This design was run with a modified .lib file in place of the original IHP SG13G2 PDK's. Gate delays, capacitances and power were changed (see the excerpt below), so these are not the results of the original IHP SG13G2. The PDK's .lef, .gds and wire RC files are unchanged.

`src/rtl/l1_stream_out_pkg.sv`:
```
// Shared constants and types for the L1 streaming stage and its sibling layers.
package l1_stream_out_pkg;
    localparam int L1_W     = 32;
    localparam int L1_WORDS = L1_W * L1_W;
    localparam int L0_WORDS = 4096;
    localparam int DW       = 20;

    localparam logic [2:0] CSEL_L0 = 3'd1;
    localparam logic [2:0] CSEL_L1 = 3'd3;

    typedef enum logic [1:0] {ST_IDLE, ST_RUN, ST_FIN} state_t;
endpackage

```
`src/rtl/sync_fifo_fwft.sv`:
```
// First-word fall-through FIFO: dout always shows the head entry while !empty.
module sync_fifo_fwft #(
    parameter int DW    = 20,
    parameter int DEPTH = 4
) (
    input  logic                     clk,
    input  logic                     reset,
    input  logic                     push,
    input  logic                     pop,
    input  logic [DW-1:0]            din,
    output logic [DW-1:0]            dout,
    output logic                     empty,
    output logic                     full,
    output logic [$clog2(DEPTH):0]   count
);
    localparam int AW = $clog2(DEPTH);

    logic [DW-1:0] mem [DEPTH];
    logic [AW-1:0] wr_ptr, rd_ptr;

    // Storage is cleared too so the head reads 0 straight out of reset.
    always_ff @(posedge clk or posedge reset) begin
        if (reset) begin
            for (int i = 0; i < DEPTH; i++) mem[i] <= '0;
            wr_ptr <= '0;
            rd_ptr <= '0;
            count  <= '0;
        end else begin
            if (push) begin
                mem[wr_ptr] <= din;
                wr_ptr      <= wr_ptr + 1'b1;
            end
            if (pop) rd_ptr <= rd_ptr + 1'b1;
            case ({push, pop})
                2'b10:   count <= count + 1'b1;
                2'b01:   count <= count - 1'b1;
                default: ;
            endcase
        end
    end

    assign dout  = mem[rd_ptr];
    assign empty = (count == '0);
    assign full  = (count == (AW+1)'(DEPTH));
endmodule

```
`src/rtl/l1_stream_out.sv`:
```
// Reads the finished L1 map sequentially and emits it as a valid/ready stream,
// tracking the frame maximum and pulsing done after the last accepted beat.
module l1_stream_out #(
    parameter int          N_WORDS    = l1_stream_out_pkg::L1_WORDS,
    parameter logic [11:0] BASE_ADDR  = 12'h000,
    parameter int          FIFO_DEPTH = 4,
    parameter int          DW         = l1_stream_out_pkg::DW
) (
    input  logic          clk,
    input  logic          reset,
    input  logic          start,
    output logic          busy,
    output logic          done,
    output logic          mrd,
    output logic [11:0]   maddr,
    input  logic [DW-1:0] mdata_rd,
    output logic          m_valid,
    input  logic          m_ready,
    output logic [DW-1:0] m_data,
    output logic [9:0]    m_idx,
    output logic          m_last,
    output logic [DW-1:0] frame_max
);
    import l1_stream_out_pkg::*;

    localparam int IW = $clog2(N_WORDS + 1);
    localparam int CW = $clog2(FIFO_DEPTH) + 1;

    state_t        state, state_nxt;
    logic [IW-1:0] issue_cnt;
    logic [9:0]    acc_cnt;
    logic          rd_q, hs, issue_ok;
    logic          fifo_empty, fifo_full;
    logic [CW-1:0] fifo_count;
    logic [CW:0]   outstanding;

    assign m_valid = !fifo_empty;
    assign hs      = m_valid && m_ready;
    assign m_idx   = acc_cnt;
    assign m_last  = (acc_cnt == 10'(N_WORDS - 1)) && m_valid;

    // A credit is held from issue until pop: the read on the bus (mrd) and the
    // one returning (rd_q) both count, so a push can never find the FIFO full.
    always_comb begin
        outstanding = {1'b0, fifo_count} + {{CW{1'b0}}, mrd} + {{CW{1'b0}}, rd_q};
        issue_ok    = (state == ST_RUN) && (issue_cnt < IW'(N_WORDS)) &&
                      (outstanding < (CW+1)'(FIFO_DEPTH));
    end

    always_ff @(posedge clk or posedge reset) begin
        if (reset) begin
            mrd       <= 1'b0;
            maddr     <= '0;
            issue_cnt <= '0;
            rd_q      <= 1'b0;
            acc_cnt   <= '0;
            frame_max <= '0;
        end else begin
            rd_q <= mrd;
            if (state == ST_IDLE && start) begin
                mrd       <= 1'b1;
                maddr     <= BASE_ADDR;
                issue_cnt <= IW'(1);
                acc_cnt   <= '0;
                frame_max <= '0;
            end else begin
                mrd <= issue_ok;
                if (issue_ok) begin
                    maddr     <= BASE_ADDR + 12'(issue_cnt);
                    issue_cnt <= issue_cnt + 1'b1;
                end
                if (hs) begin
                    acc_cnt <= acc_cnt + 1'b1;
                    if (m_data > frame_max) frame_max <= m_data;
                end
            end
        end
    end

    always_ff @(posedge clk or posedge reset) begin
        if (reset) state <= ST_IDLE;
        else       state <= state_nxt;
    end

    always_comb begin
        state_nxt = state;
        case (state)
            ST_IDLE: if (start) state_nxt = ST_RUN;
            ST_RUN:  if (hs && m_last) state_nxt = ST_FIN;
            ST_FIN:  state_nxt = ST_IDLE;
            default: state_nxt = ST_IDLE;
        endcase
    end

    always_comb begin
        busy = (state == ST_RUN);
        done = (state == ST_FIN);
    end

    sync_fifo_fwft #(.DW(DW), .DEPTH(FIFO_DEPTH)) u_fifo (
        .clk   (clk),
        .reset (reset),
        .push  (rd_q),
        .pop   (hs),
        .din   (mdata_rd),
        .dout  (m_data),
        .empty (fifo_empty),
        .full  (fifo_full),
        .count (fifo_count)
    );

    a_no_overflow: assert property (@(posedge clk) disable iff (reset) !(rd_q && fifo_full && !hs));
endmodule

```
`config.mk`:
```
export PLATFORM = ihp-sg13g2
export DESIGN_NAME = l1_stream_out
export DESIGN_NICKNAME = d
export VERILOG_FILES = /design/src/rtl/l1_stream_out_pkg.sv /design/src/rtl/sync_fifo_fwft.sv /design/src/rtl/l1_stream_out.sv
export SDC_FILE = /design/constraint.sdc
export NUM_CORES = 1
export LEC_CHECK = 0
export BUFFER_PORTS_ARGS = -buffer_cell sg13g2_buf_2
export CORE_ASPECT_RATIO = 1.2
export CORE_MARGIN = 20
export CORE_UTILIZATION = 52
export DETAILED_ROUTE_END_ITERATION = 10
export LIB_FILES = /design/modified/sg13g2_stdcell_typ_1p20V_25C.lib
export PLACE_DENSITY_LB_ADDON = 0.3
export SETUP_SLACK_MARGIN = 0.15
export SYNTH_ARGS = -nofsm -noshare
export SYNTH_HDL_FRONTEND = slang
export SYNTH_SLANG_ARGS = --single-unit
```
`constraint.sdc`:
```
create_clock -name clk -period 2.9 [get_ports clk]
set_input_delay 0.29 -clock clk [delete_from_list [all_inputs] [get_ports clk]]
set_output_delay 0.29 -clock clk [all_outputs]
set_load 0.02 [all_outputs]
```
`ihp-sg13g2_excerpts/config.mk`:
```
# From ihp-sg13g2/config.mk (excerpt)
# The design's config.mk overrides what is set with ?=.
export DONT_USE_CELLS += \
sg13g2_lgcp_1 \
sg13g2_sighold \
sg13g2_slgcp_1 \
sg13g2_dfrbp_2
export IO_PLACER_V ?= Metal2
export IO_PLACER_H ?= Metal3
export CORE_MARGIN ?= 17.5
export PLACE_DENSITY ?= 0.65
export MIN_ROUTING_LAYER    ?= Metal2
export MAX_ROUTING_LAYER    ?= Metal5
```
`ihp-sg13g2_excerpts/tech.lef`:
```
# From ihp-sg13g2/lef/sg13g2_tech.lef (excerpt)
LAYER Metal1
  TYPE ROUTING ;
  DIRECTION HORIZONTAL ;
  PITCH 0.42 ;
  WIDTH 0.16 ;
END Metal1
LAYER Metal2
  TYPE ROUTING ;
  DIRECTION VERTICAL ;
  PITCH 0.48 ;
  WIDTH 0.20 ;
END Metal2
LAYER Metal3
  TYPE ROUTING ;
  DIRECTION HORIZONTAL ;
  PITCH 0.42 ;
  WIDTH 0.20 ;
END Metal3
LAYER Metal4
  TYPE ROUTING ;
  DIRECTION VERTICAL ;
  PITCH 0.48 ;
  WIDTH 0.20 ;
END Metal4
LAYER Metal5
  TYPE ROUTING ;
  DIRECTION HORIZONTAL ;
  PITCH 0.42 ;
  WIDTH 0.20 ;
END Metal5
# From ihp-sg13g2/lef/sg13g2_stdcell.lef (excerpt)
SITE CoreSite
  CLASS CORE ;
  SIZE 0.48 BY 3.78 ;
END CoreSite
```
`ihp-sg13g2_excerpts/setRC.tcl`:
```
# From ihp-sg13g2/setRC.tcl (excerpt)
# Resistance in kohm and capacitance in pF, per um of wire. Final timing uses extracted values instead.
set_layer_rc -layer Metal2 -resistance 2.53519E-03 -capacitance 1.69121E-04
set_layer_rc -layer Metal3 -resistance 1.54329E-03 -capacitance 1.82832E-04
set_layer_rc -layer Metal4 -resistance 6.31424E-04 -capacitance 1.66454E-04
set_layer_rc -layer Metal5 -resistance 6.84051E-04 -capacitance 8.57431E-05
set_wire_rc -signal -resistance 2.07259E-03 -capacitance 1.73072E-04
set_wire_rc -clock -resistance 2.48603E-03 -capacitance 1.44812E-04
```
`ihp-sg13g2_excerpts/modified/cells.lib`:
```
/* modified .lib (not the original values) */
/* An excerpt, not the whole library; the values are the modified ones that the flow read. It holds,
   for a selection of cell families, the type with the most total area after synthesis of run 1.
   Some cells of the worst setup path after synthesis of run 1 are included. Some of that path's
   arcs have their delay table, with only the index points near the path's slews and loads. Of an
   arc's conditions, only those that set its delay on the path are kept. The other tables are
   samples, cut to their first index points. Everything else is left out. */
/* /design/modified/sg13g2_stdcell_typ_1p20V_25C.lib (modified) */
library (sg13g2_stdcell_typ_1p20V_25C) {
  delay_model : table_lookup;
  capacitive_load_unit (1,pf);
  leakage_power_unit : "1pW";
  time_unit : "1ns";
  voltage_unit : "1V";
  nom_voltage : 1.2;
  power_lut_template (POWER_7x7ds1) {
    variable_1 : input_transition_time;
    variable_2 : total_output_net_capacitance;
  }
  lu_table_template (TIMING_DELAY_7x7ds1) {
    variable_1 : input_net_transition;
    variable_2 : total_output_net_capacitance;
  }
  power_lut_template (passive_POWER_7x1ds1) {
    variable_1 : input_transition_time;
  }
  cell (sg13g2_a22oi_1) {
    area : 10.8486;
    cell_leakage_power : 90.2623;
    pin (Y) {
      direction : "output";
      function : "!((A1*A2)+(B1*B2))";
      max_capacitance : 0.3;
      timing () {
        related_pin : "B1";
        timing_sense : negative_unate;
        timing_type : combinational;
        when : "(A1 * !A2)";
        cell_rise (TIMING_DELAY_7x7ds1) {
          index_1 ("0.0186, 0.0966");
          index_2 ("0.001, 0.0234, 0.039");
          values ( \
            "0.0592927, 0.196856, 0.290665", \
            "0.0910973, 0.234236, 0.328335" \
          );
        }
      }
    }
    pin (A1) {
      direction : "input";
      capacitance : 0.00260703;
    }
    pin (A2) {
      direction : "input";
      capacitance : 0.00260038;
    }
    pin (B1) {
      direction : "input";
      capacitance : 0.00255181;
    }
    pin (B2) {
      direction : "input";
      capacitance : 0.00253293;
    }
  }
  cell (sg13g2_and2_1) {
    area : 9.072;
    cell_leakage_power : 101.831;
    pin (X) {
      direction : "output";
      function : "(A*B)";
      max_capacitance : 0.3;
    }
    pin (A) {
      direction : "input";
      capacitance : 0.00266969;
    }
    pin (B) {
      direction : "input";
      capacitance : 0.00266293;
    }
  }
  cell (sg13g2_and4_1) {
    area : 14.5152;
    pin (X) {
      direction : "output";
      function : "(A*B*C*D)";
      max_capacitance : 0.3;
      timing () {
        related_pin : "D";
        timing_sense : positive_unate;
        timing_type : combinational;
        cell_fall (TIMING_DELAY_7x7ds1) {
          index_1 ("0.0186, 0.0966");
          index_2 ("0.001, 0.0234");
          values ( \
            "0.0664514, 0.119038", \
            "0.101577, 0.154596" \
          );
        }
      }
    }
    pin (A) {
      direction : "input";
      capacitance : 0.00248826;
    }
    pin (B) {
      direction : "input";
      capacitance : 0.00262058;
    }
    pin (C) {
      direction : "input";
      capacitance : 0.00261575;
    }
    pin (D) {
      direction : "input";
      capacitance : 0.00262411;
    }
  }
  cell (sg13g2_buf_16) {
    area : 45.36;
    cell_leakage_power : 983.627;
    pin (X) {
      direction : "output";
      function : "A";
      max_capacitance : 4.8;
      timing () {
        related_pin : "A";
        timing_sense : positive_unate;
        timing_type : combinational;
        cell_rise (TIMING_DELAY_7x7ds1) {
          index_1 ("0.0186, 0.0966, 0.174");
          index_2 ("0.001, 0.3744");
          values ( \
            "0.0402981, 0.0935582", \
            "0.0673992, 0.121519", \
            "0.0849787, 0.14055" \
          );
        }
      }
    }
    pin (A) {
      direction : "input";
      capacitance : 0.0144924;
    }
  }
  cell (sg13g2_dfrbpq_1) {
    area : 48.9888;
    cell_leakage_power : 530.937;
    pin (Q) {
      direction : "output";
      function : "IQ";
      max_capacitance : 0.3;
      timing () {
        related_pin : "CLK";
        timing_sense : non_unate;
        timing_type : rising_edge;
        cell_rise (TIMING_DELAY_7x7ds1) {
          index_1 ("0.0186, 0.0966");
          index_2 ("0.001, 0.0234, 0.039");
          values ( \
            "0.151623, 0.214909, 0.256926", \
            "0.188067, 0.251911, 0.29404" \
          );
        }
      }
    }
    pin (CLK) {
      direction : "input";
      capacitance : 0.00288047;
      internal_power () {
        rise_power (passive_POWER_7x1ds1) {
          index_1 ("0.0186, 0.0966");
          values ( \
            "0.00640714, 0.00618309" \
          );
        }
      }
    }
    pin (D) {
      direction : "input";
      capacitance : 0.0014764;
    }
    pin (RESET_B) {
      direction : "input";
      capacitance : 0.00529013;
    }
    ff (IQ,IQN) {
      clear : "RESET_B'";
      clocked_on : "CLK";
      next_state : "D";
    }
  }
  cell (sg13g2_inv_1) {
    area : 5.4432;
    cell_leakage_power : 64.2633;
    pin (Y) {
      direction : "output";
      function : "!(A)";
      max_capacitance : 0.3;
      timing () {
        related_pin : "A";
        timing_sense : negative_unate;
        timing_type : combinational;
        cell_rise (TIMING_DELAY_7x7ds1) {
          index_1 ("0.0186, 0.0966");
          index_2 ("0.001, 0.0234, 0.039");
          values ( \
            "0.020976, 0.0865948, 0.1307", \
            "0.0406301, 0.129927, 0.175789" \
          );
        }
      }
    }
    pin (A) {
      direction : "input";
      capacitance : 0.00243733;
    }
  }
  cell (sg13g2_mux2_1) {
    area : 18.144;
    cell_leakage_power : 199.535;
    pin (X) {
      direction : "output";
      function : "(!S*A0)+(S*A1)";
      max_capacitance : 0.3;
      internal_power () {
        related_pin : "S";
        rise_power (POWER_7x7ds1) {
          index_1 ("0.0186, 0.0966");
          index_2 ("0.001, 0.0234, 0.039");
          values ( \
            "0.0056276, 0.00586357, 0.00588062", \
            "0.00557097, 0.00579497, 0.00583118" \
          );
        }
      }
    }
    pin (A0) {
      direction : "input";
      capacitance : 0.00278055;
    }
    pin (A1) {
      direction : "input";
      capacitance : 0.00288461;
    }
    pin (S) {
      direction : "input";
      capacitance : 0.00505031;
    }
  }
  cell (sg13g2_mux4_1) {
    area : 38.1024;
    pin (X) {
      direction : "output";
      function : "(A0*(!S0*!S1))+(A1*(S0*!S1))+(A2*(!S0*S1))+(A3*(S0*S1))";
      max_capacitance : 0.3;
      timing () {
        related_pin : "S0";
        timing_sense : negative_unate;
        timing_type : combinational;
        when : "(A2 * !A3 * S1)";
        cell_fall (TIMING_DELAY_7x7ds1) {
          index_1 ("0.0186, 0.0966, 0.174");
          index_2 ("0.0234, 0.039");
          values ( \
            "0.267506, 0.306525", \
            "0.305774, 0.344898", \
            "0.330188, 0.368887" \
          );
        }
      }
    }
    pin (A0) {
      direction : "input";
      capacitance : 0.0027824;
    }
    pin (A1) {
      direction : "input";
      capacitance : 0.00275974;
    }
    pin (A2) {
      direction : "input";
      capacitance : 0.00278105;
    }
    pin (A3) {
      direction : "input";
      capacitance : 0.00284281;
    }
    pin (S0) {
      direction : "input";
      capacitance : 0.00824878;
    }
    pin (S1) {
      direction : "input";
      capacitance : 0.00501805;
    }
  }
  cell (sg13g2_nand2_1) {
    area : 7.2576;
    cell_leakage_power : 56.0595;
    pin (Y) {
      direction : "output";
      function : "!(A*B)";
      max_capacitance : 0.3;
    }
    pin (A) {
      direction : "input";
      capacitance : 0.00279935;
    }
    pin (B) {
      direction : "input";
      capacitance : 0.00288878;
    }
  }
  cell (sg13g2_nand4_1) {
    area : 10.8864;
    pin (Y) {
      direction : "output";
      function : "!(A*B*C*D)";
      max_capacitance : 0.3;
      timing () {
        related_pin : "D";
        timing_sense : negative_unate;
        timing_type : combinational;
        cell_fall (TIMING_DELAY_7x7ds1) {
          index_1 ("0.0966, 0.174");
          index_2 ("0.001, 0.0234");
          values ( \
            "0.0805076, 0.214589", \
            "0.09361, 0.231943" \
          );
        }
      }
    }
    pin (A) {
      direction : "input";
      capacitance : 0.0027849;
    }
    pin (B) {
      direction : "input";
      capacitance : 0.00292003;
    }
    pin (C) {
      direction : "input";
      capacitance : 0.0029382;
    }
    pin (D) {
      direction : "input";
      capacitance : 0.00290936;
    }
  }
  cell (sg13g2_nor2_1) {
    area : 7.2576;
    cell_leakage_power : 84.582;
    pin (Y) {
      direction : "output";
      function : "!(A+B)";
      max_capacitance : 0.3;
      internal_power () {
        related_pin : "B";
        rise_power (POWER_7x7ds1) {
          index_1 ("0.0186, 0.0966, 0.174");
          index_2 ("0.001, 0.0234, 0.039");
          values ( \
            "0.00234026, 0.00277798, 0.00278061", \
            "0.00225287, 0.00251261, 0.00254983", \
            "0.00241431, 0.00248944, 0.00250939" \
          );
        }
      }
    }
    pin (A) {
      direction : "input";
      capacitance : 0.00301027;
    }
    pin (B) {
      direction : "input";
      capacitance : 0.00288987;
    }
  }
  cell (sg13g2_nor4_2) {
    area : 21.7728;
    pin (Y) {
      direction : "output";
      function : "!(A+B+C+D)";
      max_capacitance : 0.6;
      timing () {
        related_pin : "C";
        timing_sense : negative_unate;
        timing_type : combinational;
        cell_rise (TIMING_DELAY_7x7ds1) {
          index_1 ("0.0186, 0.0966, 0.174");
          index_2 ("0.001, 0.0468, 0.078");
          values ( \
            "0.0768513, 0.307865, 0.462796", \
            "0.0967386, 0.329808, 0.485208", \
            "0.110107, 0.35021, 0.505811" \
          );
        }
      }
    }
    pin (A) {
      direction : "input";
      capacitance : 0.00570129;
    }
    pin (B) {
      direction : "input";
      capacitance : 0.00565999;
    }
    pin (C) {
      direction : "input";
      capacitance : 0.00561534;
    }
    pin (D) {
      direction : "input";
      capacitance : 0.00547863;
    }
  }
  cell (sg13g2_o21ai_1) {
    area : 9.072;
    cell_leakage_power : 75.984;
    pin (Y) {
      direction : "output";
      function : "!((A1+A2)*B1)";
      max_capacitance : 0.3;
      timing () {
        related_pin : "A1";
        timing_sense : negative_unate;
        timing_type : combinational;
        cell_rise (TIMING_DELAY_7x7ds1) {
          index_1 ("0.0186, 0.0966");
          index_2 ("0.001, 0.0234, 0.039");
          values ( \
            "0.0521364, 0.174429, 0.258168", \
            "0.0743717, 0.199705, 0.283664" \
          );
        }
      }
    }
    pin (A1) {
      direction : "input";
      capacitance : 0.00377614;
    }
    pin (A2) {
      direction : "input";
      capacitance : 0.00374147;
    }
    pin (B1) {
      direction : "input";
      capacitance : 0.00359479;
    }
  }
  cell (sg13g2_or2_1) {
    area : 9.072;
    cell_leakage_power : 76.9797;
    pin (X) {
      direction : "output";
      function : "(A+B)";
      max_capacitance : 0.3;
    }
    pin (A) {
      direction : "input";
      capacitance : 0.00202437;
    }
    pin (B) {
      direction : "input";
      capacitance : 0.00188364;
    }
  }
  cell (sg13g2_or4_1) {
    area : 14.5152;
    pin (X) {
      direction : "output";
      function : "(A+B+C+D)";
      max_capacitance : 0.3;
      timing () {
        related_pin : "D";
        timing_sense : positive_unate;
        timing_type : combinational;
        cell_fall (TIMING_DELAY_7x7ds1) {
          index_1 ("0.0186, 0.0966");
          index_2 ("0.001, 0.0234");
          values ( \
            "0.104131, 0.168305", \
            "0.123266, 0.187702" \
          );
        }
      }
    }
    pin (A) {
      direction : "input";
      capacitance : 0.00212204;
    }
    pin (B) {
      direction : "input";
      capacitance : 0.00204766;
    }
    pin (C) {
      direction : "input";
      capacitance : 0.0020208;
    }
    pin (D) {
      direction : "input";
      capacitance : 0.00195348;
    }
  }
  cell (sg13g2_tielo) {
    area : 7.2576;
    cell_leakage_power : 61.3189;
    pin (L_LO) {
      direction : "output";
      function : "0";
    }
  }
  cell (sg13g2_xnor2_1) {
    area : 14.5152;
    cell_leakage_power : 111.017;
    pin (Y) {
      direction : "output";
      function : "!(A^B)";
      max_capacitance : 0.3;
    }
    pin (A) {
      direction : "input";
      capacitance : 0.00477852;
    }
    pin (B) {
      direction : "input";
      capacitance : 0.00432506;
    }
  }
  cell (sg13g2_xor2_1) {
    area : 14.5152;
    pin (X) {
      direction : "output";
      function : "(A^B)";
      max_capacitance : 0.3;
      timing () {
        related_pin : "B";
        timing_sense : positive_unate;
        timing_type : combinational;
        when : "!A";
        cell_fall (TIMING_DELAY_7x7ds1) {
          index_1 ("0.0966, 0.174");
          index_2 ("0.001, 0.0234");
          values ( \
            "0.0841335, 0.130901", \
            "0.100075, 0.148018" \
          );
        }
      }
    }
    pin (A) {
      direction : "input";
      capacitance : 0.00488348;
    }
    pin (B) {
      direction : "input";
      capacitance : 0.00436527;
    }
  }
}
```
# results with the modified .lib
* Word-level counts from Yosys, hierarchy flattened
Cells that the tools add are included.
Storage, ports and cells: register bits after elaboration 144, word-level logic and storage cells 73
Operators by class: muxes and demuxes 20, equal/unequal tests 7, bitwise operators 2, add/sub/neg operators 8, order comparisons 6, reductions and logical operators 16
Operator list (count):
- 20-bit 2-to-1 mux | 6
- 80-bit bitwise mux | 1
- 20-bit binary-select mux with 2-bit select | 1
- 20-bit demux with 2-bit select | 1
- 12-bit 2-to-1 mux | 2
- 11-bit 2-to-1 mux | 2
- 20-bit > comparator | 1
- 10-bit 2-to-1 mux | 2
- 11-bit by 1-bit adder with 11-bit output (second input constant) | 1
- 11-bit < comparator (second input constant) | 1
- 10-bit by 1-bit adder with 10-bit output (second input constant) | 1
- 10-bit == test (second input constant) | 1
- 2-bit nonzero test | 4
- 1-bit logical AND | 7
- 3-bit >= comparator (second input constant) | 2
- 2-bit NOT with 3-bit output | 2
- 3-bit case mux with 2 select lines | 1
- 2-bit by 1-bit adder with 2-bit output (second input constant) | 2
- 3-bit by 1-bit adder with 4-bit output | 1
- 4-bit by 1-bit adder with 4-bit output | 1
- 2-bit by 1-bit == test with 1-bit output (second input constant) | 2
- 2-bit == test (second input constant) | 2
- 4-bit by 3-bit < comparator with 1-bit output (second input constant) | 1
- 2-bit 2-to-1 mux | 2
- 11 further kinds | 12

* Depth between registers and ports, before layout
Gate-level depths: netlist of run 1.
word-level depth 8, mapped depth 12

* Cells and area by module
Synthesis of run 1 repeated with hierarchy kept, for this count alone.
Unflattened totals: cell total of the unflattened synthesis 562, area total of the unflattened synthesis 12524.7 µm²
By module, submodules not included:
- sync_fifo_fwft | cells each 224, area each 6970.9 µm², sequential area each 4262.0 µm², times used 1
- l1_stream_out | cells each 338, area each 5553.8 µm², sequential area each 2743.4 µm², times used 1

* Worst setup path before layout of run 1
Ideal clock, no wire load.
path kind register -> register, from register u_fifo.rd_ptr[1], to register frame_max[10], path buffers 4, setup time 0.118 ns, setup slack 1.323 ns, stages on the path, launching flop included 13, data arrival time 1.460 ns, cell sequence dfrbpq_1 -> buf_16 -> buf_16 -> mux4_1 -> xor2_1 -> or4_1 -> nor4_2 -> nand4_1 -> and4_1 -> a22oi_1 -> buf_4 -> buf_16 -> mux2_1
Between the ends: cells in the longest elaborated chain, start to end 7, elaborated cells on any way between the ends 10, classes of those cells 1 x order compare; 6 x mux; 1 x bitwise; 2 x reduce/logical
Ends and longest elaborated chain:
- start: declaration | RTL line sync_fifo_fwft.sv:19 | logic [AW-1:0] wr_ptr, rd_ptr;
- start signal: assignment | RTL line sync_fifo_fwft.sv:33 | if (pop) rd_ptr <= rd_ptr + 1'b1;
- 2-bit NOT with 3-bit output (not written as such) | RTL line sync_fifo_fwft.sv:42 | assign dout = mem[rd_ptr];
- 20-bit binary-select mux with 2-bit select | RTL line sync_fifo_fwft.sv:42
- 20-bit 2-to-1 mux (not written as such) (2 in series) | RTL line sync_fifo_fwft.sv:42
- named net m_data[4] | RTL line l1_stream_out.sv:19 | output logic [DW-1:0] m_data,
- 20-bit > comparator | RTL line l1_stream_out.sv:74 | if (m_data > frame_max) frame_max <= m_data;
- 2-bit nonzero test (no source line)
- 2-bit AND reduction (no source line)
- end signal: assignment | RTL line l1_stream_out.sv:74
- end: declaration | RTL line l1_stream_out.sv:22 | output logic [DW-1:0] frame_max
The timed path passes the listed nets, and every way through them passes these cells. The select of a mux whose other input is x is not followed. A chain may end at the register's enable or synchronous reset.

* Final worst setup path of run 1
from register u_fifo.rd_ptr[1], to register frame_max[0]
Between the ends: cells in the longest elaborated chain, start to end 7, elaborated cells on any way between the ends 10, classes of those cells 1 x order compare; 6 x mux; 1 x bitwise; 2 x reduce/logical
Ends and longest elaborated chain (RTL line):
- 2-bit NOT with 3-bit output (not written as such) (*) | sync_fifo_fwft.sv:42
- 20-bit binary-select mux with 2-bit select (*) | sync_fifo_fwft.sv:42
- 20-bit 2-to-1 mux (not written as such) (*) (2 in series) | sync_fifo_fwft.sv:42
- 20-bit > comparator or 20-bit 2-to-1 mux (tied branches) | l1_stream_out.sv:74
- 2-bit nonzero test (no source line) or 20-bit 2-to-1 mux (tied branches)
- 2-bit AND reduction (no source line) or 20-bit 2-to-1 mux (tied branches)
Every way passes the cells marked *; elsewhere a longest branch is shown, timed or not. The select of a mux whose other input is x is not followed.

* The excerpt's cells in the synthesized netlist of run 1
Cells by type:
- dfrbpq_1 | count 143, area of all instances 7005.4 µm²
- mux2_1 | count 103, area of all instances 1868.8 µm²
- mux4_1 | count 20, area of all instances 762.0 µm²
- nor2_1 | count 49, area of all instances 355.6 µm²
- buf_16 | count 6, area of all instances 272.2 µm²
- nand2_1 | count 37, area of all instances 268.5 µm²
- and2_1 | count 29, area of all instances 263.1 µm²
- xnor2_1 | count 16, area of all instances 232.2 µm²
- xor2_1 | count 16, area of all instances 232.2 µm²
- o21ai_1 | count 20, area of all instances 181.4 µm²
- inv_1 | count 22, area of all instances 119.8 µm²
- nand4_1 | count 8, area of all instances 87.1 µm²
- a22oi_1 | count 7, area of all instances 75.9 µm²
- and4_1 | count 3, area of all instances 43.5 µm²
- nor4_2 | count 2, area of all instances 43.5 µm²
- or2_1 | count 4, area of all instances 36.3 µm²
- or4_1 | count 1, area of all instances 14.5 µm²
- tielo | count 1, area of all instances 7.3 µm²
- types not in the excerpt (18) | count 86, area of all instances 812.9 µm²
- total | count 573, area of all instances 12682.4 µm²

* Worst setup path after synthesis of run 1, arc by arc
Ideal clock, no wire load.
Launch: path kind register -> register, clock arrival at the launching flip-flop 0.0000 ns
Arcs:
- dfrbpq_1 | pins CLK to Q, edge in and out rise to rise, slew at the input 0.0000 ns, fanout 1, load 0.0147 pF, cell delay 0.1817 ns
- buf_16 | pins A to X, edge in and out rise to rise, slew at the input 0.0678 ns, fanout 5, load 0.0590 pF, cell delay 0.0657 ns
- buf_16 | pins A to X, edge in and out rise to rise, slew at the input 0.0220 ns, fanout 10, load 0.0983 pF, cell delay 0.0554 ns
- mux4_1 | pins S0 to X, edge in and out rise to fall, slew at the input 0.0276 ns, fanout 3, load 0.0267 pF, cell delay 0.2801 ns
- xor2_1 | pins B to X, edge in and out fall to fall, slew at the input 0.1067 ns, fanout 1, load 0.0019 pF, cell delay 0.0880 ns
- or4_1 | pins D to X, edge in and out fall to fall, slew at the input 0.0384 ns, fanout 1, load 0.0056 pF, cell delay 0.1222 ns
- nor4_2 | pins C to Y, edge in and out fall to rise, slew at the input 0.0373 ns, fanout 2, load 0.0067 pF, cell delay 0.1105 ns
- nand4_1 | pins D to Y, edge in and out rise to fall, slew at the input 0.1018 ns, fanout 2, load 0.0052 pF, cell delay 0.1064 ns
- and4_1 | pins D to X, edge in and out fall to fall, slew at the input 0.0811 ns, fanout 1, load 0.0024 pF, cell delay 0.0980 ns
- a22oi_1 | pins B1 to Y, edge in and out fall to rise, slew at the input 0.0208 ns, fanout 1, load 0.0033 pF, cell delay 0.0742 ns
- buf_4 | pins A to X, edge in and out rise to rise, slew at the input 0.0709 ns, fanout 2, load 0.0295 pF, cell delay 0.0881 ns
- buf_16 | pins A to X, edge in and out rise to rise, slew at the input 0.0345 ns, fanout 10, load 0.0510 pF, cell delay 0.0530 ns
- mux2_1 | pins S to X, edge in and out rise to fall, slew at the input 0.0196 ns, fanout 1, load 0.0015 pF, cell delay 0.1363 ns
End of the path: data arrival time 1.4596 ns, data required time 2.7822 ns, setup slack 1.3227 ns

# results with the modified .lib
==> impl_metrics.tcl, run 1 <==
set metrics [dict create \
    drt-total-wl_mm 22.69 \
    clock-sinks 143 \
    yosys_register_bits 143 \
    grt_remaining_overflow 0 \
    cap_violations 0 \
    worstSetupPathType "register to register" \
    fmax_ghz 0.4635 \
    initial_utilization_pct 53.67 \
    status "finished, violations left" \
    cts.path.max_buffers 3 \
    nets 756 \
    vdd_ir_drop_max_mv 4.767 \
    antenna_found_initial 0 \
    grt_pass1_vias 4977 \
    dieWidth_microns 182.6 \
    rsz0062_at_grt "no" \
    dieArea_sq_um 38530 \
    p_leak_nw 656.1 \
    synth_cell_types 36 \
    wirelength_metal2_mm 12.66 \
    multi_input_area_sq_um 5020 \
    syn-cell-area_sq_um 12680 \
    critPathRequiredTime_ns 3.02 \
    hold_buffers 0 \
    period_share_pct 74.40 \
    seq_area_frac_synth_pct 55.24 \
    area.growth.synth_to_final_pct 18.98 \
    gp_congestion 0.5273 \
    hold_viol 0 \
    dr_wl_metal3_mm 9.648 \
    cts-root-buf "buf_8" \
    coreArea_sq_um 23630 \
    cts-resized-gates 0 \
    tightest_slew_ns 0.6893 \
    dp_hpwl_mm 17.09 \
    cts_tree "built" \
    firstDrtPassIters 4 \
    yosysWarningCount 1 \
    worst_slack_ns 0.7424 \
    grt_max_degree 17 \
    cp-end-kind "register" \
    grt_pass1_wl_mm 35.37 \
    io_buffer_count 89 \
    syn_area_per_cell_sq_um 22.13 \
    antenna_cells 0 \
    clk_pin_slew_ns 0.02 \
    startpoint "u_fifo.rd_ptr[1]" \
    synth_ff_type "dfrbpq_1" \
    yosys-top-cells-count "dfrbpq_1 (143), mux2_1 (103), nor2_1 (49)" \
    detail_route.wl_per_cell_microns 30.45 \
    drive_gt1_share_pct 21.48 \
    drc 0 \
    wl_metal4_microns 374 \
    vias 4680 \
    pre_cts_slack_ns 0.7440 \
    crit_fanout 8 \
    powerDensity_nw_per_um2 539.0 \
    cts-htree-levels 5 \
    netlist_instances 573 \
    fillers 1080 \
    insertion_delay_ns 0.24 \
    hold_class "primary input to register" \
    cts_made_buffers 49 \
    placementRows 44 \
    min_from "start" \
    grtUsageTotal_pct 7.986 \
    fin_tns_setup_ns 0 \
    crit_path_start_kind "register" \
    finClkSkew_ns 0.01813 \
    regToRegStartpoint "u_fifo.rd_ptr[1]" \
    cts_setup_buffers 0 \
    dieHeight_microns 211.1 \
    synth_top_cell_area_share_pct 55.24 \
    drt_iter0_drc 193 \
    max_slew_margin_pct 72.51 \
    post-synth-top-count-cell "dfrbpq_1" \
    syn-num-nets 597 \
    via_per_inst 6.282 \
    finalSetupViolations 0 \
    nWellTaps 0 \
    synth_area_leaders "dfrbpq_1 (55%), mux2_1 (15%), mux4_1 (6.0%), nor2_1 (2.8%), buf_16 (2.1%)" \
    antenna_left 0 \
    drv_fanout 1 \
    violations "fanout limit" \
    synth_top_area_cell "dfrbpq_1" \
    seqCellArea_sq_um 7005 \
    io_pins 91 \
    crit_arrival_ns 2.28 \
    min_period_ns 2.158 \
    drv_slew 0 \
]
-- layout make-up --
class | count | share of cell area, %
flip-flops and latches | 143 | 46.42
multi-input cells | 370 | 33.27
clock buffers | 64 | 11.41
repair buffers | 144 | 7.996
inverters | 23 | 0.8537
tie cells | 1 | 0.04809
-- report_power, final --
part,switching [mW],internal [mW]
Sequential,0.382,2.29
Clock,0.675,1.81
Combinational,1.65,1.33
Total,2.71,5.43
-- worst paths after layout --
check / to / slack, ns / cells after the start
max in group asynchronous: frame_max[17] / 1.89 / 6
min reg2reg: rd_q / 0.23 / 0
max: frame_max[0] / 0.74 / 10
min in group asynchronous: frame_max[2] / 0.29 / 2
min: issue_cnt[0] / 0.23 / 3
max reg2reg: frame_max[0] / 0.74 / 10
-- state kept, by name (all words and copies together), names as in the netlist --
signal         flops
frame_max         20
issue_cnt         11
m_idx             10
maddr             11
mrd                1
rd_q               1
state              2
u_fifo.count       3
u_fifo.mem        80
u_fifo.rd_ptr      2
u_fifo.wr_ptr      2
-- placed cells by master, fill, tap and decap left out, types with 12 or more instances in the layout --
cell type | synthesis | routed
and2_1 | 29 | 29
buf_1 | 26 | 55
buf_16 | 6 | 16
buf_2 | 1 | 89
buf_4 | 2 | 15
buf_8 | 1 | 33
dfrbpq_1 | 143 | 143
inv_1 | 22 | 21
mux2_1 | 103 | 103
mux4_1 | 20 | 20
nand2_1 | 37 | 37
nand2b_1 | 12 | 12
nor2_1 | 49 | 49
o21ai_1 | 20 | 20
xnor2_1 | 16 | 16
xor2_1 | 16 | 16
-- per-layer routing --
layer   up-vias  share of wire, %  global-route usage [%]
Metal5        -             0.022                       0
Metal4        2               1.6                 0.09271
Metal3       57                43                   12.16
Metal2     2168                56                   20.66
Metal1     2453                 -                       -
-- kinds of logic (layout without fill, tap and decap cells) --
group | after synthesis | count (layout) | share of synthesized area, %
other cells | 1 | 1 | 0.05723
simple gates | 179 | 179 | 12.36
compound gates | 36 | 36 | 2.816
xor+xnor | 32 | 32 | 3.662
mux | 123 | 123 | 20.74
buf+inv | 59 | 231 | 5.122
flops | 143 | 143 | 55.24
-- through the flow --
stage | utilization (%) | instances | total power [mW] | hold WS, ns | area, sq um
finish | 63.86 | 745 | 8.134 | 0.2299 | 15090
CTS | 63.86 | 745 | 8.196 | 0.2279 | 15090
global placement | 56.57 | 681 | 5.584 | 0.2351 | 13370
detailed placement | 56.57 | 681 | 5.663 | 0.2353 | 13370
global route | 63.86 | 745 | 8.631 | 0.2013 | 15090
floorplan | - | 573 | 4.878 | 0.2436 | 12680
-- critical path, cell delays in order, from the launching register on --
cell and delay, ns:
dfrbpq_1 0.19, buf_1 0.24, mux4_1 0.35, a22oi_1 0.16, nand3b_1 0.11, nor3_2 0.11
nand4_1 0.11, and4_1 0.11, a22oi_1 0.25, buf_1 0.21, mux2_1 0.20
No activity file was read; power rests on OpenSTA's default activity.
==> run 2: changes to the inputs <==
- clock period: 2.9 -> 1.75 ns (I/O delays scaled with it)
# results with the modified .lib
==> impl_metrics.tcl, run 2 (synthesis results as in run 1) <==
set metrics [dict create \
    status "finished, violations left" \
    violations "fanout limit" \
    cts_tree "built" \
    dp_hpwl_mm 17.13 \
    worstSetupPathType "register to register" \
    cts-root-buf "buf_8" \
    firstDrtPassIters 4 \
    tightest_slew_ns 0.3161 \
    antenna_found_initial 0 \
    hold_viol 0 \
    critPathRequiredTime_ns 1.87 \
    antenna_cells 0 \
    fillers 1076 \
    clock-sinks 143 \
    finClkSkew_ns 0.004147 \
    drv_fanout 1 \
    largest_reg_flops 80 \
    startpoint "u_fifo.rd_ptr[1]" \
    vias 4890 \
    fin_cells 788 \
    hold_class "primary input to register" \
    drive_gt1_share_pct 22.59 \
    final_common_cell "dfrbpq_1" \
    min_period_ns 1.620 \
    reg.largest.list "u_fifo.mem (80), frame_max (20)" \
    dieHeight_microns 211.1 \
    grt_max_degree 17 \
    dieArea_sq_um 38530 \
    cap_violations 0 \
    nWellTaps 0 \
    cp-end-kind "register" \
    crit_fanout 5 \
    gp_congestion 0.5214 \
    cts-htree-levels 5 \
    placed_area_sq_um 13580 \
    grt_pass1_wl_mm 35.73 \
    area.growth.synth_to_final_pct 22.73 \
    grtUsageTotal_pct 8.047 \
    antenna_left 0 \
    cts.path.max_buffers 3 \
    max_slew_margin_pct 87.39 \
    fmax_ghz 0.6171 \
    powerDensity_nw_per_um2 906.6 \
    nets 799 \
    crit_arrival_ns 1.74 \
    io_buffer_count 89 \
    coreArea_sq_um 23630 \
    rr_endpoint "frame_max[9]" \
    reg2reg_depth 12 \
    regToRegSetupSlack_ns 0.13 \
    drt_iter0_drc 211 \
    finalSetupViolations 0 \
    dp.cells 708 \
    largest_register "u_fifo.mem" \
    p_leak_nw 626.6 \
    dieWidth_microns 182.6 \
    crit_path_start_kind "register" \
    finalInstanceArea_sq_um 15570 \
    cts_made_buffers 49 \
    detail_route.wl_per_cell_microns 29.28 \
    endpoint "frame_max[9]" \
    via_per_inst 6.206 \
    drv_slew 0 \
    period_share_pct 92.60 \
    hold_buffers 0 \
    clk_pin_slew_ns 0.02 \
    regToRegStartpoint "u_fifo.rd_ptr[1]" \
    placementRows 44 \
    grt_pass1_vias 5187 \
    vdd_ir_drop_max_mv 8.889 \
    initial_utilization_pct 53.67 \
    drc 0 \
    grt_remaining_overflow 0 \
    final_cell_mix "dfrbpq_1 (141), mux2_1 (103), buf_2 (95)" \
    rsz0062_at_grt "yes" \
    fin_tns_setup_ns 0 \
    drt-total-wl_mm 23.07 \
    insertion_delay_ns 0.24 \
    io_pins 91 \
]
[run 2: critical path: stages, from the launching register on]
cell and delay [ns]:
dfrbpq_2 0.21, buf_8 0.07, mux4_1 0.23, buf_2 0.07, nor2_2 0.03, a221oi_1 0.12, and4_1 0.17, nand4_1 0.10
and2_1 0.09, a22oi_1 0.10, buf_2 0.10, buf_8 0.06, mux2_1 0.15
[run 2: worst min path at each step]
stage | slack, ns | from | cells after the start | endpoint
2_1_floorplan | 0.24 | u_fifo.count[1] | 1 | u_fifo.count[1]
3_5_place_dp | 0.24 | mrd | 0 | rd_q
3_3_place_gp | 0.23 | mrd | 0 | rd_q
5_1_grt | 0.11 | mdata_rd[13] | 2 | u_fifo.mem[73]
6_report | 0.13 | mdata_rd[5] | 2 | u_fifo.mem[45]
4_1_cts | 0.11 | mdata_rd[5] | 2 | u_fifo.mem[45]
[run 2: repair_timing]
item | CTS | global route
resized for setup | 19 | 4
cloned | 0 | 0
pin swaps | 8 | 7
endpoints found under the setup margin | 20 | 20
setup buffers | 10 | 6
hold endpoints to repair | 0 | 0
[run 2: where the power goes]
group	internal [mW]	total, mW	switching [mW]
sequential	3.79	4.44	0.650
clock	3.00	4.12	1.11
combinational	2.68	5.55	2.87
total	9.47	14.1	4.64
[run 2: metrics by stage]
step	total power [mW]	setup WS (ns)	utilization, %	hold WS [ns]
after floorplan	8.078	0.1727	-	0.2436
after global placement	9.436	-0.0008916	57.48	0.2317
after detailed placement	9.602	-0.03319	57.48	0.2438
after CTS	14.09	0.1322	65.58	0.1095
after global routing	14.92	0.02516	65.87	0.1082
final	14.11	0.1295	65.87	0.1260
[run 2: per-layer routing]
| metal | GRT usage, % | vias up | wire (microns) |
|---|---|---|---|
| Metal1 | - | 2537 | - |
| Metal2 | 20.71 | 2240 | 12480 |
| Metal3 | 12.21 | 113 | 9857 |
| Metal4 | 0.2665 | 0 | 739 |
| Metal5 | 0 | - | 0 |
[run 2: layout make-up]
| class | count | area, sq um | share of cell area (%) |
|---|---|---|---|
| Tie cell | 1 | 7.258 | 0.04663 |
| Timing Repair Buffer | 187 | 1675 | 10.76 |
| Multi-Input combinational cell | 370 | 5020 | 32.25 |
| Sequential cell | 143 | 7009 | 45.03 |
| Clock buffer | 64 | 1722 | 11.06 |
| Inverter | 23 | 132.5 | 0.8509 |
==> run 3: changes to the inputs <==
- CORE_UTILIZATION: 52 -> 53
- CTS_BUF_LIST: unset -> sg13g2_buf_4 sg13g2_buf_8
- GPL_ROUTABILITY_DRIVEN: unset -> 0
# results with the modified .lib
==> impl_metrics.tcl, run 3 (synthesis results as in run 1) <==
set metrics [dict create \
    drv_fanout 1 \
    p_leak_nw 629.7 \
    finClkSkew_ns 0.004303 \
    power_mw 13.39 \
    nets 800 \
    cts-htree-levels 5 \
    crit_fanout 8 \
    dieWidth_microns 181.2 \
    firstDrtPassIters 5 \
    io_buffer_count 89 \
    reg.largest.list "u_fifo.mem (80), frame_max (20)" \
    fmax_ghz 0.5995 \
    final_cell_mix "dfrbpq_1 (142), mux2_1 (103), buf_2 (96)" \
    grt_pass1_vias 5207 \
    period_share_pct 95.32 \
    pre_cts_slack_ns -0.03411 \
    cts.path.max_buffers 3 \
    vias 4938 \
    wirelength_metal2_mm 12.76 \
    hold_viol 0 \
    area.growth.synth_to_final_pct 20.03 \
    grtUsageTotal_pct 8.331 \
    critPathRequiredTime_ns 1.82 \
    rsz0062_at_grt "yes" \
    grt_max_degree 17 \
    io_pins 91 \
    antenna_cells 0 \
    clock-sinks 143 \
    via_per_inst 6.259 \
    nWellTaps 0 \
    insertion_delay_ns 0.19 \
    max_slew_margin_pct 81.05 \
    cts_tree "built" \
    wl_metal4_microns 603 \
    crit_path_start_kind "register" \
    detail_route.wl_per_cell_microns 29.88 \
    clk_pin_slew_ns 0.02 \
    worst_slack_ns 0.08188 \
    grt_pass1_wl_mm 36.80 \
    crit_arrival_ns 1.74 \
    placementRows 44 \
    grt_remaining_overflow 0 \
    status "finished, violations left" \
    worstSetupPathType "register to register" \
    final_common_cell "dfrbpq_1" \
    drv_slew 0 \
    dieHeight_microns 209.5 \
    drt-total-wl_mm 23.57 \
    dr_wl_metal3_mm 10.21 \
    cts-root-buf "buf_8" \
    cts_made_buffers 49 \
    vdd_ir_drop_max_mv 18.22 \
    cap_violations 0 \
    hold_class "primary input to register" \
    finalSetupViolations 0 \
    largest_reg_flops 80 \
    antenna_left 0 \
    drt_iter0_drc 255 \
    drive_gt1_share_pct 22.69 \
    violations "fanout limit" \
    powerDensity_nw_per_um2 879.5 \
    dp_hpwl_mm 17.70 \
    antenna_found_initial 0 \
    cp-end-kind "register" \
    min_period_ns 1.668 \
    largest_register "u_fifo.mem" \
    dieArea_sq_um 37960 \
    initial_utilization_pct 54.22 \
    coreArea_sq_um 23390 \
    tightest_slew_ns 0.4751 \
    drc 0 \
]
run 3: what timing repair did:
| item | CTS | global route |
|---|---|---|
| endpoints found under the setup margin | 20 | 20 |
| setup buffers | 7 | 13 |
| hold buffers | 0 | 0 |
| resized for setup | 19 | 7 |
| pin swaps | 8 | 10 |
run 3: worst max-delay path: stages (launching register included):
cell	delay (ns)
dfrbpq_2	0.22
buf_8	0.08
mux4_1	0.25
a22oi_1	0.15
nand3b_1	0.11
nor3_2	0.11
nand4_1	0.12
and4_1	0.10
a22oi_1	0.11
buf_4	0.10
buf_8	0.06
mux2_1	0.15
run 3: per-layer routing:
layer | track usage [%] | share of wire (%)
Metal4 | 0.2234 | 2.6
Metal5 | 0 | 0
Metal3 | 12.84 | 43
Metal2 | 21.21 | 54
run 3: power breakdown:
part	internal [mW]	total [mW]	switching (mW)
Sequential	3.79	4.46	0.673
Clock	2.36	3.40	1.04
Combinational	2.67	5.52	2.86
run 3: path summary, 6_finish.rpt:
| path | start | endpoint | slack (ns) | cells after the start |
|---|---|---|---|---|
| min in group asynchronous | reset | u_fifo.mem[53] | 0.19 | 2 |
| setup / recovery | u_fifo.rd_ptr[1] | frame_max[4] | 0.08 | 11 |
| max in group asynchronous | reset | m_idx[3] | 1.01 | 5 |
| hold reg to reg | mrd | rd_q | 0.24 | 0 |
| setup reg to reg | u_fifo.rd_ptr[1] | frame_max[4] | 0.08 | 11 |
| hold / removal | mdata_rd[13] | u_fifo.mem[13] | 0.17 | 2 |
run 3: area by class of cell:
class                   instances  area, sq um
flip-flops and latches        143         7007
repair buffers                188         1677
tie cells                       1        7.258
multi-input cells             370         5024
clock buffers                  64         1374
inverters                      23        134.3
fillers                      1062         8168
run 3: through the flow:
stage | utilization [%] | hold slack [ns] | cells | TNS [ns] | instance area [sq um]
after global placement | 57.98 | 0.2339 | 705 | 0 | 13560
after floorplan | - | 0.2436 | 573 | 0 | 12690
after detailed placement | 57.98 | 0.2355 | 705 | -0.4181 | 13560
final | 65.08 | 0.1701 | 789 | 0 | 15220
after global routing | 65.08 | 0.1506 | 789 | 0 | 15220
after CTS | 64.57 | 0.1530 | 776 | 0 | 15100
